===== src/rtl/pool_engine.sv =====
// Parametrised KxK (K=2/4) max/avg pooling engine with descriptor load over a shared DRAM port.
// Optional average mode is built only when POOL_AVG_EN is defined; otherwise max pooling only.
module pool_engine #(
  parameter int DATA_WIDTH = 32,
  parameter int ADDR_WIDTH = 18,
  parameter int DIM_WIDTH  = 5,
  parameter int PARAM_BASE = 0,
  parameter int OFMAP_BASE = 65536,
  parameter int IFMAP_BASE = 131072
) (
  input  logic                  clk,
  input  logic                  srstn,
  input  logic                  enable,
  input  logic                  dram_valid,
  input  logic [DATA_WIDTH-1:0] data_in,
  output logic [DATA_WIDTH-1:0] data_out,
  output logic [ADDR_WIDTH-1:0] addr_in,
  output logic [ADDR_WIDTH-1:0] addr_out,
  output logic                  dram_en_rd,
  output logic                  dram_en_wr,
  output logic                  done
);

  localparam logic [2:0] IDLE     = 3'd0;
  localparam logic [2:0] LD_PARAM = 3'd1;
  localparam logic [2:0] CHECK    = 3'd2;
  localparam logic [2:0] POOL     = 3'd3;
  localparam logic [2:0] DONE     = 3'd4;

  localparam int CW = DIM_WIDTH + 3;
`ifdef POOL_AVG_EN
  localparam int ACC_W = DATA_WIDTH + 4;
`else
  localparam int ACC_W = DATA_WIDTH;
`endif

  logic [2:0]             state;
  logic [DIM_WIDTH:0]     width, height, depth, z;
  logic                   k4;
`ifdef POOL_AVG_EN
  logic                   avg_mode;
`endif
  logic [1:0]             pcnt, dx, dy, kmax;
  logic [CW-1:0]          wx, wy, kk;
  logic                   rd_done, rd_acc, first, last;
  logic [DIM_WIDTH-1:0]   xx, yy, ox, oy;
  logic signed [ACC_W-1:0] acc, pix, comb;
  logic [DATA_WIDTH-1:0]  result;

  always_comb begin
    kk         = k4 ? CW'(4) : CW'(2);
    kmax       = k4 ? 2'd3 : 2'd1;
    dram_en_rd = (state == LD_PARAM) || ((state == POOL) && !rd_done);
    rd_acc     = dram_en_rd && dram_valid;
    done       = (state == DONE);
    xx         = DIM_WIDTH'(wx + CW'(dx));
    yy         = DIM_WIDTH'(wy + CW'(dy));
    ox         = DIM_WIDTH'(k4 ? (wx >> 2) : (wx >> 1));
    oy         = DIM_WIDTH'(k4 ? (wy >> 2) : (wy >> 1));
    addr_in    = '0;
    if (state == LD_PARAM)
      addr_in = ADDR_WIDTH'(PARAM_BASE) + ADDR_WIDTH'(pcnt);
    else if (state == POOL)
      addr_in = ADDR_WIDTH'(IFMAP_BASE) + ADDR_WIDTH'({z[DIM_WIDTH-1:0], yy, xx});
    first = (dx == 2'd0) && (dy == 2'd0);
    last  = (dx == kmax) && (dy == kmax);
    pix   = $signed(data_in);
    // comb is the window value including the pixel accepted this cycle, so the
    // result can be registered without waiting for acc to update.
    if (first)
      comb = pix;
`ifdef POOL_AVG_EN
    else if (avg_mode)
      comb = acc + pix;
`endif
    else
      comb = (pix > acc) ? pix : acc;
`ifdef POOL_AVG_EN
    if (avg_mode)
      result = DATA_WIDTH'(k4 ? (comb >>> 4) : (comb >>> 2));
    else
      result = DATA_WIDTH'(comb);
`else
    result = DATA_WIDTH'(comb);
`endif
  end

  always_ff @(posedge clk) begin
    if (!srstn) begin
      state      <= IDLE;
      data_out   <= '0;
      addr_out   <= '0;
      dram_en_wr <= 1'b0;
      width      <= '0;
      height     <= '0;
      depth      <= '0;
      k4         <= 1'b0;
`ifdef POOL_AVG_EN
      avg_mode   <= 1'b0;
`endif
      pcnt       <= '0;
      dx         <= '0;
      dy         <= '0;
      wx         <= '0;
      wy         <= '0;
      z          <= '0;
      rd_done    <= 1'b0;
      acc        <= '0;
    end else begin
      dram_en_wr <= 1'b0;
      case (state)
        IDLE: if (enable) begin
          state   <= LD_PARAM;
          pcnt    <= '0;
          dx      <= '0;
          dy      <= '0;
          wx      <= '0;
          wy      <= '0;
          z       <= '0;
          rd_done <= 1'b0;
        end
        LD_PARAM: if (rd_acc) begin
          case (pcnt)
            2'd0: width  <= data_in[DIM_WIDTH:0];
            2'd1: height <= data_in[DIM_WIDTH:0];
            2'd2: depth  <= data_in[DIM_WIDTH:0];
            default: begin
              k4 <= data_in[1];
`ifdef POOL_AVG_EN
              avg_mode <= data_in[0];
`endif
            end
          endcase
          pcnt <= pcnt + 2'd1;
          if (pcnt == 2'd3) state <= CHECK;
        end
        CHECK: begin
          if ((CW'(width) < kk) || (CW'(height) < kk) || (depth == '0))
            state <= DONE;
          else
            state <= POOL;
        end
        POOL: begin
          // rd_done rises with the final write; it is visible one cycle later.
          if (rd_done) begin
            state <= DONE;
          end else if (rd_acc) begin
            acc <= comb;
            if (last) begin
              data_out   <= result;
              addr_out   <= ADDR_WIDTH'(OFMAP_BASE) + ADDR_WIDTH'({z[DIM_WIDTH-1:0], oy, ox});
              dram_en_wr <= 1'b1;
            end
            if (dx != kmax) begin
              dx <= dx + 2'd1;
            end else begin
              dx <= '0;
              if (dy != kmax) begin
                dy <= dy + 2'd1;
              end else begin
                dy <= '0;
                if (wx + kk + kk <= CW'(width)) begin
                  wx <= wx + kk;
                end else begin
                  wx <= '0;
                  if (wy + kk + kk <= CW'(height)) begin
                    wy <= wy + kk;
                  end else begin
                    wy <= '0;
                    if (z + 1'b1 == depth) rd_done <= 1'b1;
                    else z <= z + 1'b1;
                  end
                end
              end
            end
          end
        end
        DONE:    state <= IDLE;
        default: state <= IDLE;
      endcase
    end
  end

endmodule


===== config.mk =====
export PLATFORM = asap7
export DESIGN_NAME = pool_engine
export DESIGN_NICKNAME = d
export VERILOG_FILES = /design/src/rtl/pool_engine.sv
export SDC_FILE = /design/constraint.sdc
export NUM_CORES = 1
export LEC_CHECK = 0
export ABC_AREA = 1
export BUFFER_PORTS_ARGS = -buffer_cell BUFx2_ASAP7_75t_R
export CAP_MARGIN = 20
export CORE_AREA = 0.5 0.5 15 15.2
export CORNER = TC
export DETAILED_ROUTE_END_ITERATION = 10
export DIE_AREA = 0 0 15.5 15.7
export PLACE_DENSITY_LB_ADDON = 0.08
export SLEW_MARGIN = 5
export SYNTH_ARGS = -nofsm -noshare
export SYNTH_HDL_FRONTEND = slang
export SYNTH_SLANG_ARGS = --single-unit

===== constraint.sdc =====
# times in ps, capacitances in fF
create_clock -name clk -period 585 [get_ports clk]
set_clock_uncertainty 10 [all_clocks]
set_input_delay 58.5 -clock clk [delete_from_list [all_inputs] [get_ports clk]]
set_output_delay 58.5 -clock clk [all_outputs]
set_load 5 [all_outputs]

==> results of run 1 <==
==> registers in the layout, summed over array words and instances (netlist names), 2 cells and up <==
name	cells
pcnt	2
wy	6
height	5
wx	6
data_out	32
acc	32
state	3
width	5
depth	6
addr_out	16
dx	2
z	6
dy	2
==> layer usage <==
metal | up-vias | part of all wire, % | GRT usage [%]
M1 | 3482 | - | -
M2 | 4585 | 40 | 26.48
M3 | 370 | 50 | 24.70
M4 | 68 | 7.3 | 3.291
M5 | 0 | 2.0 | 2.259
M6 | 0 | 0 | 0
M7 | - | 0 | 0
==> power by group <==
| part | switching (mW) | leakage (nW) | total (mW) | internal (mW) |
|---|---|---|---|---|
| sequential | 0.0349 | 27.7 | 0.334 | 0.299 |
| clock | 0.108 | 8.54 | 0.303 | 0.195 |
| combinational | 0.336 | 86.8 | 0.519 | 0.183 |
| total | 0.479 | 123 | 1.16 | 0.677 |
==> logic make-up (layout without fill, tap and decap cells) <==
family                     Yosys count  after routing
adders and majority gates            8              8
DFF                                126            126
AOI/OAI and AO/OA                  324            324
xor gates and xnor gates            52             52
and+or+nand+nor                    288            288
other                                1              4
buffers and inverters              219            307
==> worst max-delay path, cell delays in order (launching register included) <==
cell and delay (ps):
DFFHQNx1 109, BUFx6f 46, INVx1 31, OR2x2 32, AND2x2 23, NAND3x1 37, NOR3x1 31, INVx1 17
OAI21x1 14, OAI21x1 12, NOR2x1 38, NAND3x1 39, AOI21x1 13
==> layout by cell type (no fill, tap or decap), types with 32 or more instances in the layout <==
| cell | netlist | routed |
|---|---|---|
| INVx1 | 152 | 150 |
| DFFHQNx1 | 126 | 126 |
| NAND2x1 | 113 | 113 |
| BUFx2 | 55 | 109 |
| AOI21x1 | 107 | 107 |
| AO21x1 | 93 | 93 |
| OAI21x1 | 59 | 59 |
| NAND3x1 | 52 | 52 |
| NOR2x1 | 48 | 48 |
| XOR2x2 | 36 | 36 |
| AND2x2 | 32 | 32 |
==> worst max-delay path by stage <==
stage                     startpoint  depth (start not counted)  slack (ps)                 end
3_5_place_dp         k4$_SDFFE_PN0P_                         12         124  wy[4]$_SDFFE_PN0P_
4_1_cts              k4$_SDFFE_PN0P_                         12         116  wy[4]$_SDFFE_PN0P_
2_1_floorplan  state[1]$_SDFFE_PN0P_                         12         207   z[4]$_SDFFE_PN0P_
3_3_place_gp         k4$_SDFFE_PN0P_                         12         129  wy[5]$_SDFFE_PN0P_
5_1_grt              k4$_SDFFE_PN0P_                         12          99  wy[4]$_SDFFE_PN0P_
6_report             k4$_SDFFE_PN0P_                         12         112  wy[7]$_SDFFE_PN0P_
==> what timing repair did <==
action,in CTS,in global routing
setup endpoints to repair,0,0
endpoints found under the hold margin,3,2
hold buffers,3,2
==> final cells by class <==
class | count | area (um^2)
Fill cell | 1211 | 73.99
Clock buffer | 27 | 5.438
Tie cell | 4 | 0.1750
Sequential cell | 126 | 36.74
Tap cell | 108 | 3.149
Clock inverter | 5 | 0.3937
Timing Repair Buffer | 119 | 9.025
Inverter | 156 | 6.955
Multi-Input combinational cell | 672 | 74.34
==> results_dict.tcl, run 1 <==
set metrics [dict create \
    status "completed" \
    period_minus_slack_ps 472.7 \
    synth_compound_area_share_pct 28.88 \
    finalHoldViolations 0 \
    final_layout_size_suffix_gt1_share_pct 26.15 \
    synth-simple-area-share_pct 23.96 \
    power_leakage_nw 123.0 \
    reg2regPathDepth 12 \
    synth_cells 1018 \
    clkTransAtPathRegs_ps 15 \
    rsz0062_at_grt "no" \
    grt_pass1_wl_mm 3.731 \
    wl_m4_um 169 \
    dp_hpwl_mm 1.640 \
    clockRootBuffer "BUFx4" \
    die_h_um 15.70 \
    pin_count 107 \
    fmax_mhz 2115 \
    worstMarginPinSlew_ps 232.8 \
    grt.total_usage_pct 11.74 \
    synth_cell_types 34 \
    stdcell_count 1217 \
    crit_arrival_ps 534 \
    place_area_um2 129.9 \
    whs_endpoint "width[2]$_SDFFE_PN0P_" \
    ctsResizeCount 0 \
    final_antenna_net_count 0 \
    hold_class "in2reg" \
    crit_type "reg2reg" \
    critPathRequiredTime_ps 646 \
    cts_setup_buffers 0 \
    yosys-top-cells-area "DFFHQNx1 (30%), AOI21x1 (10%), NAND2x1 (8.0%), NAND3x1 (6.8%), AO21x1 (6.6%)" \
    ir_worst_vdd_mv 4.869 \
    cts_tree "built" \
    routed_via_density 6.988 \
    finish.utilization_pct 64.80 \
    r2r_end "wy[7]$_SDFFE_PN0P_" \
    firstDrtPassIters 3 \
    initial_utilization_pct 58.48 \
    drv_cap 0 \
    syn_to_final_growth_pct 10.80 \
    synthArstFlopShare_pct 0 \
    clk_latency_ps 84 \
    finalWorstSetupSlack_ps 112.3 \
    synth_comb_area_leader "compound AO/OA/AOI/OAI gates" \
    tns_ps 0 \
    grt_max_degree 85 \
    first_global_vias 7962 \
    syn-cell-area_um2 122.9 \
    finalMaxSlewViolations 0 \
    place_ws_ps 123.7 \
    crit_path_start_kind "flip-flop" \
    vias 8505 \
    drc 0 \
    power_density_nw_per_um2 8484 \
    place_congestion 0.5743 \
    num_antenna_cells 0 \
    wl_m2_um 938 \
    core.rowCount 54 \
    endpoint_kind "flip-flop" \
    synth.top_cell.area_share_pct 29.89 \
    postSynthAreaPerCell_um2 0.1208 \
    die_x_um 15.50 \
    yosysSeqAreaShare_pct 29.89 \
    placedCellCount 1179 \
    cts_num_sinks 126 \
    cts-htree-levels 4 \
    design_area_um2 136.2 \
    gr-total-overflow 0 \
    reg2reg_slack_ps 112 \
    hold_ws_ps 6.185 \
    wl_m3_mm 1.169 \
    holdPathStages 2 \
    r2r-start "k4$_SDFFE_PN0P_" \
    drt_wl_total_mm 2.322 \
    drt-initial-drc-count 165 \
    synth.largest_area_cell "DFFHQNx1" \
    hold_start "data_in[2]" \
    ys_warn_count 1 \
    synthFlopType "DFFHQNx1" \
    synth_adder_area_share_pct 0.8539 \
    synth-seq-cells 126 \
    timing.slew.headroom_pct 27.26 \
    synth-xor-area-share_pct 6.784 \
    wl_per_cell_um 1.908 \
    synth_commonest_cells "INVx1 (152), DFFHQNx1 (126), NAND2x1 (113), AOI21x1 (107), AO21x1 (93)" \
    finalSetupViolCount 0 \
    cts-buffers-inserted 17 \
    dieArea_um2 243.4 \
    core_um2 210.2 \
    port-buffer-count 102 \
    period_share_pct 80.81 \
    synth.most_common_cell "INVx1" \
    nets 1132 \
    power_mw 1.156 \
    cts_buffer_depth 2 \
    critical_path_peak_fanout 16 \
]
No activity file was read; power rests on OpenSTA's default activity.
==> run 2, diff against run 1 <==
- clock period: 585 -> 490 ps (I/O delays scaled with it)
==> run 2 against run 1 <==
Effect of this change:
- sequential share of layout area is essentially flat
- sequential power grew 19%
- non-clock buffer count grew 9
- via count grew 0.18%
- sequential cell count is the same
- utilization shrank 0.062 points
- count of clock-buffer cells in the layout grew 1
- combinational power grew 19%
- cell area is essentially flat
- clock power grew 5%
- critical path type is now reg2out
- highest routed layer unchanged
==> results_dict.tcl, run 2 (synthesis results as in run 1) <==
set metrics [dict create \
    status "completed" \
    wl_per_cell_um 1.852 \
    tns_ps 0 \
    port-buffer-count 102 \
    drc 0 \
    fillers 1225 \
    clockRootBuffer "BUFx4" \
    period_share_pct 87.17 \
    finalMaxSlewViolations 0 \
    period_minus_slack_ps 427.1 \
    syn_to_final_growth_pct 10.70 \
    power_leakage_nw 122.7 \
    grt_max_degree 71 \
    grt.total_usage_pct 11.59 \
    cts_setup_buffers 0 \
    cts-htree-levels 4 \
    use_m3_pct 24.37 \
    timing.slew.headroom_pct 28.30 \
    crit_arrival_ps 368 \
    final_antenna_net_count 0 \
    num_antenna_cells 0 \
    cpMaxStageDelayCell "DFFHQNx1" \
    dp_hpwl_mm 1.621 \
    crit_chain "INVx1 > AND3x1 > BUFx3 > INVx1 > BUFx3 > AOI21x1 > OA21x2 > BUFx2" \
    regArea_um2 36.74 \
    final_layout_size_suffix_gt1_share_pct 26.68 \
    crit_path_start_kind "flip-flop" \
    ir_worst_vdd_mv 5.379 \
    die_x_um 15.50 \
    cts_num_sinks 126 \
    pin_count 107 \
    dieArea_um2 243.4 \
    grt_pass1_wl_mm 3.709 \
    multi_input_area_um2 74.34 \
    nets 1141 \
    vias 8520 \
    first_global_vias 7981 \
    critical_path_peak_fanout 29 \
    path_buf_inv 5 \
    drv_cap 0 \
    grt_busiest_layer "M2" \
    die_h_um 15.70 \
    drt_wl_total_mm 2.269 \
    clkTransAtPathRegs_ps 15 \
    endpoint_kind "output port" \
    firstDrtPassIters 4 \
    gr-usage-m4_pct 2.681 \
    rsz0062_at_grt "no" \
    reg_top3 "acc x32, data_out x32, addr_out x16" \
    core.rowCount 54 \
    crit_type "reg2out" \
    initial_utilization_pct 58.48 \
    gr-total-overflow 0 \
    power_mw 1.336 \
    clk_latency_ps 83 \
    finalSetupViolCount 0 \
    hold_class "in2reg" \
    worstMarginPinSlew_ps 229.5 \
    cts_tree "built" \
    fmax_mhz 2341 \
    drt-initial-drc-count 135 \
    routed_via_density 6.955 \
    cts_buffer_depth 2 \
    power_density_nw_per_um2 9816 \
    slowest_delay_ps 66 \
    place_congestion 0.5703 \
    cts-buffers-inserted 17 \
    crit_family "buffers and inverters" \
    core_um2 210.2 \
    finalHoldViolations 0 \
    critPathRequiredTime_ps 431 \
    layout_common_cells "INVx1 (150), DFFHQNx1 (126), NAND2x1 (113)" \
    use_m2_pct 26.51 \
    final_common_cell "INVx1" \
]
-- run 2: cell count changes in the layout (fill, tap and decap cells not counted), sizes merged --
cell and delta:
BUF +10, INV -2
-- run 2: repair_timing --
| item | CTS | global route |
|---|---|---|
| hold endpoints to repair | 15 | 0 |
| hold buffers | 7 | 0 |
| gates resized for setup | 0 | 0 |
-- run 2: worst paths after layout --
| kind | start | end | slack [ps] | cells past startpoint |
|---|---|---|---|---|
| max | state[1]$_SDFFE_PN0P_ | addr_in[4] | 63 | 8 |
| min reg2reg | addr_out[0]$_SDFFE_PN0P_ | addr_out[0]$_SDFFE_PN0P_ | 53 | 2 |
| min | data_in[7] | data_out[7]$_SDFFE_PN0P_ | 5 | 5 |
| max reg2reg | k4$_SDFFE_PN0P_ | wy[7]$_SDFFE_PN0P_ | 72 | 11 |
-- run 2: per-stage QoR --
| stage | setup slack, ps | area (um^2) | instances | hold slack, ps | util [%] |
|---|---|---|---|---|---|
| floorplan | 111.9 | 123.1 | 1021 | 49.84 | - |
| global placement | 75.86 | 130.6 | 1187 | 52.88 | 62.12 |
| detailed placement | 72.53 | 130.6 | 1187 | 53.47 | 62.12 |
| CTS | 58.76 | 136.1 | 1225 | 2.584 | 64.74 |
| global route | 42.72 | 136.1 | 1225 | 2.532 | 64.74 |
| finish | 62.86 | 136.1 | 1225 | 5.045 | 64.74 |
-- run 2: final cells by class --
class                   count  share of cell area, %
clock buffers              28                  3.514
multi-input cells         672                  54.63
clock inverters             3                 0.1607
repair buffers            128                  7.146
flip-flops and latches    126                  27.00
well taps                 108                  2.314
tie cells                   4                 0.1286
inverters                 156                  5.110
-- run 2: routing by layer --
metal,vias up,routed length [um]
M7,-,0
M1,3499,-
M5,0,44
M6,0,0
M3,332,1142
M2,4623,938
M4,66,144
-- run 2: worst register-to-register path: stages, from the launching register on --
cell and delay, ps:
DFFHQNx1 81, BUFx6f 42, AOI21x1 34, XOR2x2 43
NAND3x1 37, NOR3x1 31, INVx1 18, OAI21x1 14
OAI21x1 13, NOR2x1 38, NAND3x1 37, AOI21x1 13
-- run 2: power breakdown --
| part | leakage (nW) | switching, mW | internal [mW] |
|---|---|---|---|
| combinational | 87.9 | 0.400 | 0.220 |
| sequential | 27.7 | 0.0411 | 0.357 |
| clock | 7.07 | 0.123 | 0.194 |
| total | 123 | 0.564 | 0.772 |
==> run 3, diff against run 2 <==
- PLACE_DENSITY: not set -> 0.83
- PLACE_DENSITY_LB_ADDON: 0.08 -> not set
==> run 3 against run 2 <==
Effect of this change:
- non-clock buffer count rose by 3
- via count increased by 3.0%
- utilization is 0.38 points higher
- cell area increased by 0.59%
- global-route usage rose by 0.31 points
- final cell count rose by 0.33%
- critical path type unchanged
- highest routed layer unchanged
- worst hold slack got worse by 2.0 ps
- count of clock-buffer cells in the layout is 5 lower
- routed wire length is 1.8% higher
- die area unchanged
- largest power group unchanged
==> results_dict.tcl, run 3 (synthesis results as in run 1) <==
set metrics [dict create \
    power_density_nw_per_um2 10040 \
    core.rowCount 54 \
    rsz0062_at_grt "no" \
    stdcell_count 1229 \
    power_leakage_nw 123.9 \
    design_area_um2 136.9 \
    dieArea_um2 243.4 \
    cts-htree-levels 4 \
    worstMarginPinSlew_ps 226.5 \
    core_um2 210.2 \
    nets 1144 \
    num_antenna_cells 0 \
    final_antenna_net_count 0 \
    cts_num_sinks 126 \
    fmax_mhz 2234 \
    die_x_um 15.50 \
    initial_utilization_pct 58.48 \
    cts-buffers-inserted 17 \
    tns_ps 0 \
    layout_common_cells "INVx1 (150), DFFHQNx1 (126), NAND2x1 (113), BUFx2 (113), AOI21x1 (107)" \
    syn_to_final_growth_pct 11.35 \
    placedCellCount 1188 \
    wl_per_cell_um 1.880 \
    cts_hold_buf 7 \
    drt_wl_total_mm 2.310 \
    hold_class "in2reg" \
    critical_path_peak_fanout 29 \
    routed_via_density 7.138 \
    drt-initial-drc-count 97 \
    final_layout_size_suffix_gt1_share_pct 26.94 \
    place_congestion 0.5620 \
    clkTransAtPathRegs_ps 17 \
    port-buffer-count 102 \
    grt_pass1_wl_mm 3.773 \
    finalHoldViolations 0 \
    finalSetupViolCount 0 \
    endpoint_kind "output port" \
    drc 0 \
    ctsResizeCount 0 \
    clk_latency_ps 85 \
    die_h_um 15.70 \
    period_share_pct 91.35 \
    reg_top3 "acc x32, data_out x32, addr_out x16" \
    cts_setup_buffers 0 \
    firstDrtPassIters 4 \
    gr-total-overflow 0 \
    first_global_vias 7998 \
    drv_cap 0 \
    crit_path_start_kind "flip-flop" \
    cts_buffer_depth 2 \
    grt_max_degree 50 \
    period_minus_slack_ps 447.6 \
    multi_input_area_um2 74.34 \
    cts_tree "built" \
    final_common_cell "INVx1" \
    pin_count 107 \
    crit_arrival_ps 389 \
    dp_hpwl_mm 1.619 \
    fillers 1101 \
    clockRootBuffer "BUFx4" \
    regArea_um2 36.74 \
    status "completed" \
    place_area_um2 130.6 \
    finalMaxSlewViolations 0 \
    timing.slew.headroom_pct 29.23 \
    critPathRequiredTime_ps 431 \
    vias 8772 \
    grt.total_usage_pct 11.91 \
    ir_worst_vdd_mv 6.469 \
    crit_type "reg2out" \
]
==> run 3: cell count changes in the layout (fill, tap and decap cells not counted), sizes merged <==
| cell | delta |
|---|---|
| INV | +6 |
| BUF | -2 |
==> run 3: worst paths after layout <==
| check | from | end | slack, ps | cells after the start |
|---|---|---|---|---|
| worst min-delay path | data_in[11] | data_out[11]$_SDFFE_PN0P_ | 3 | 5 |
| worst max register to register | state[1]$_SDFFE_PN0P_ | z[5]$_SDFFE_PN0P_ | 60 | 10 |
| worst min register to register | addr_out[3]$_SDFFE_PN0P_ | addr_out[3]$_SDFFE_PN0P_ | 53 | 2 |
| worst max-delay path | state[1]$_SDFFE_PN0P_ | addr_in[4] | 42 | 7 |
==> run 3: critical path, stage by stage (launching register included) <==
cell and delay (ps):
DFFHQNx1 67, INVx1 19, AND3x1 30, BUFx3 43, INVx1 58, AOI21x1 27, OA21x2 25, BUFx2 27
==> run 3: metal layers <==
layer,track usage (%),vias to the layer above,routed length (um)
M4,3.179,74,218
M7,0,-,0
M5,2.495,0,44
M1,-,3506,-
M3,23.85,498,1136
M2,28.31,4694,910
M6,0,0,0
==> run 3: final cells by class <==
class                   instances  share of cell area [%]
clock inverters                 9                  0.6071
inverters                     156                   5.080
flip-flops and latches        126                   26.84
repair buffers                131                   7.232
multi-input cells             672                   54.31
clock buffers                  23                   3.504
well taps                     108                   2.301
tie cells                       4                  0.1278
==> run 3: stage by stage <==
step	setup slack, ps	hold slack [ps]	util (%)	total power, mW
2_1_floorplan	111.9	49.84	-	0.9696
3_3_place_gp	72.91	52.85	62.13	1.020
3_5_place_dp	68.41	53.30	62.13	1.023
4_1_cts	47.22	0.2378	65.05	1.372
5_1_grt	27.32	0.1597	65.12	1.413
6_report	42.38	3.090	65.12	1.374
==> run 3: power by group <==
| part | leakage [nW] | internal, mW | switching [mW] |
|---|---|---|---|
| combinational | 88.0 | 0.222 | 0.400 |
| sequential | 27.7 | 0.357 | 0.0425 |
| clock | 8.21 | 0.214 | 0.139 |
| total | 124 | 0.792 | 0.581 |
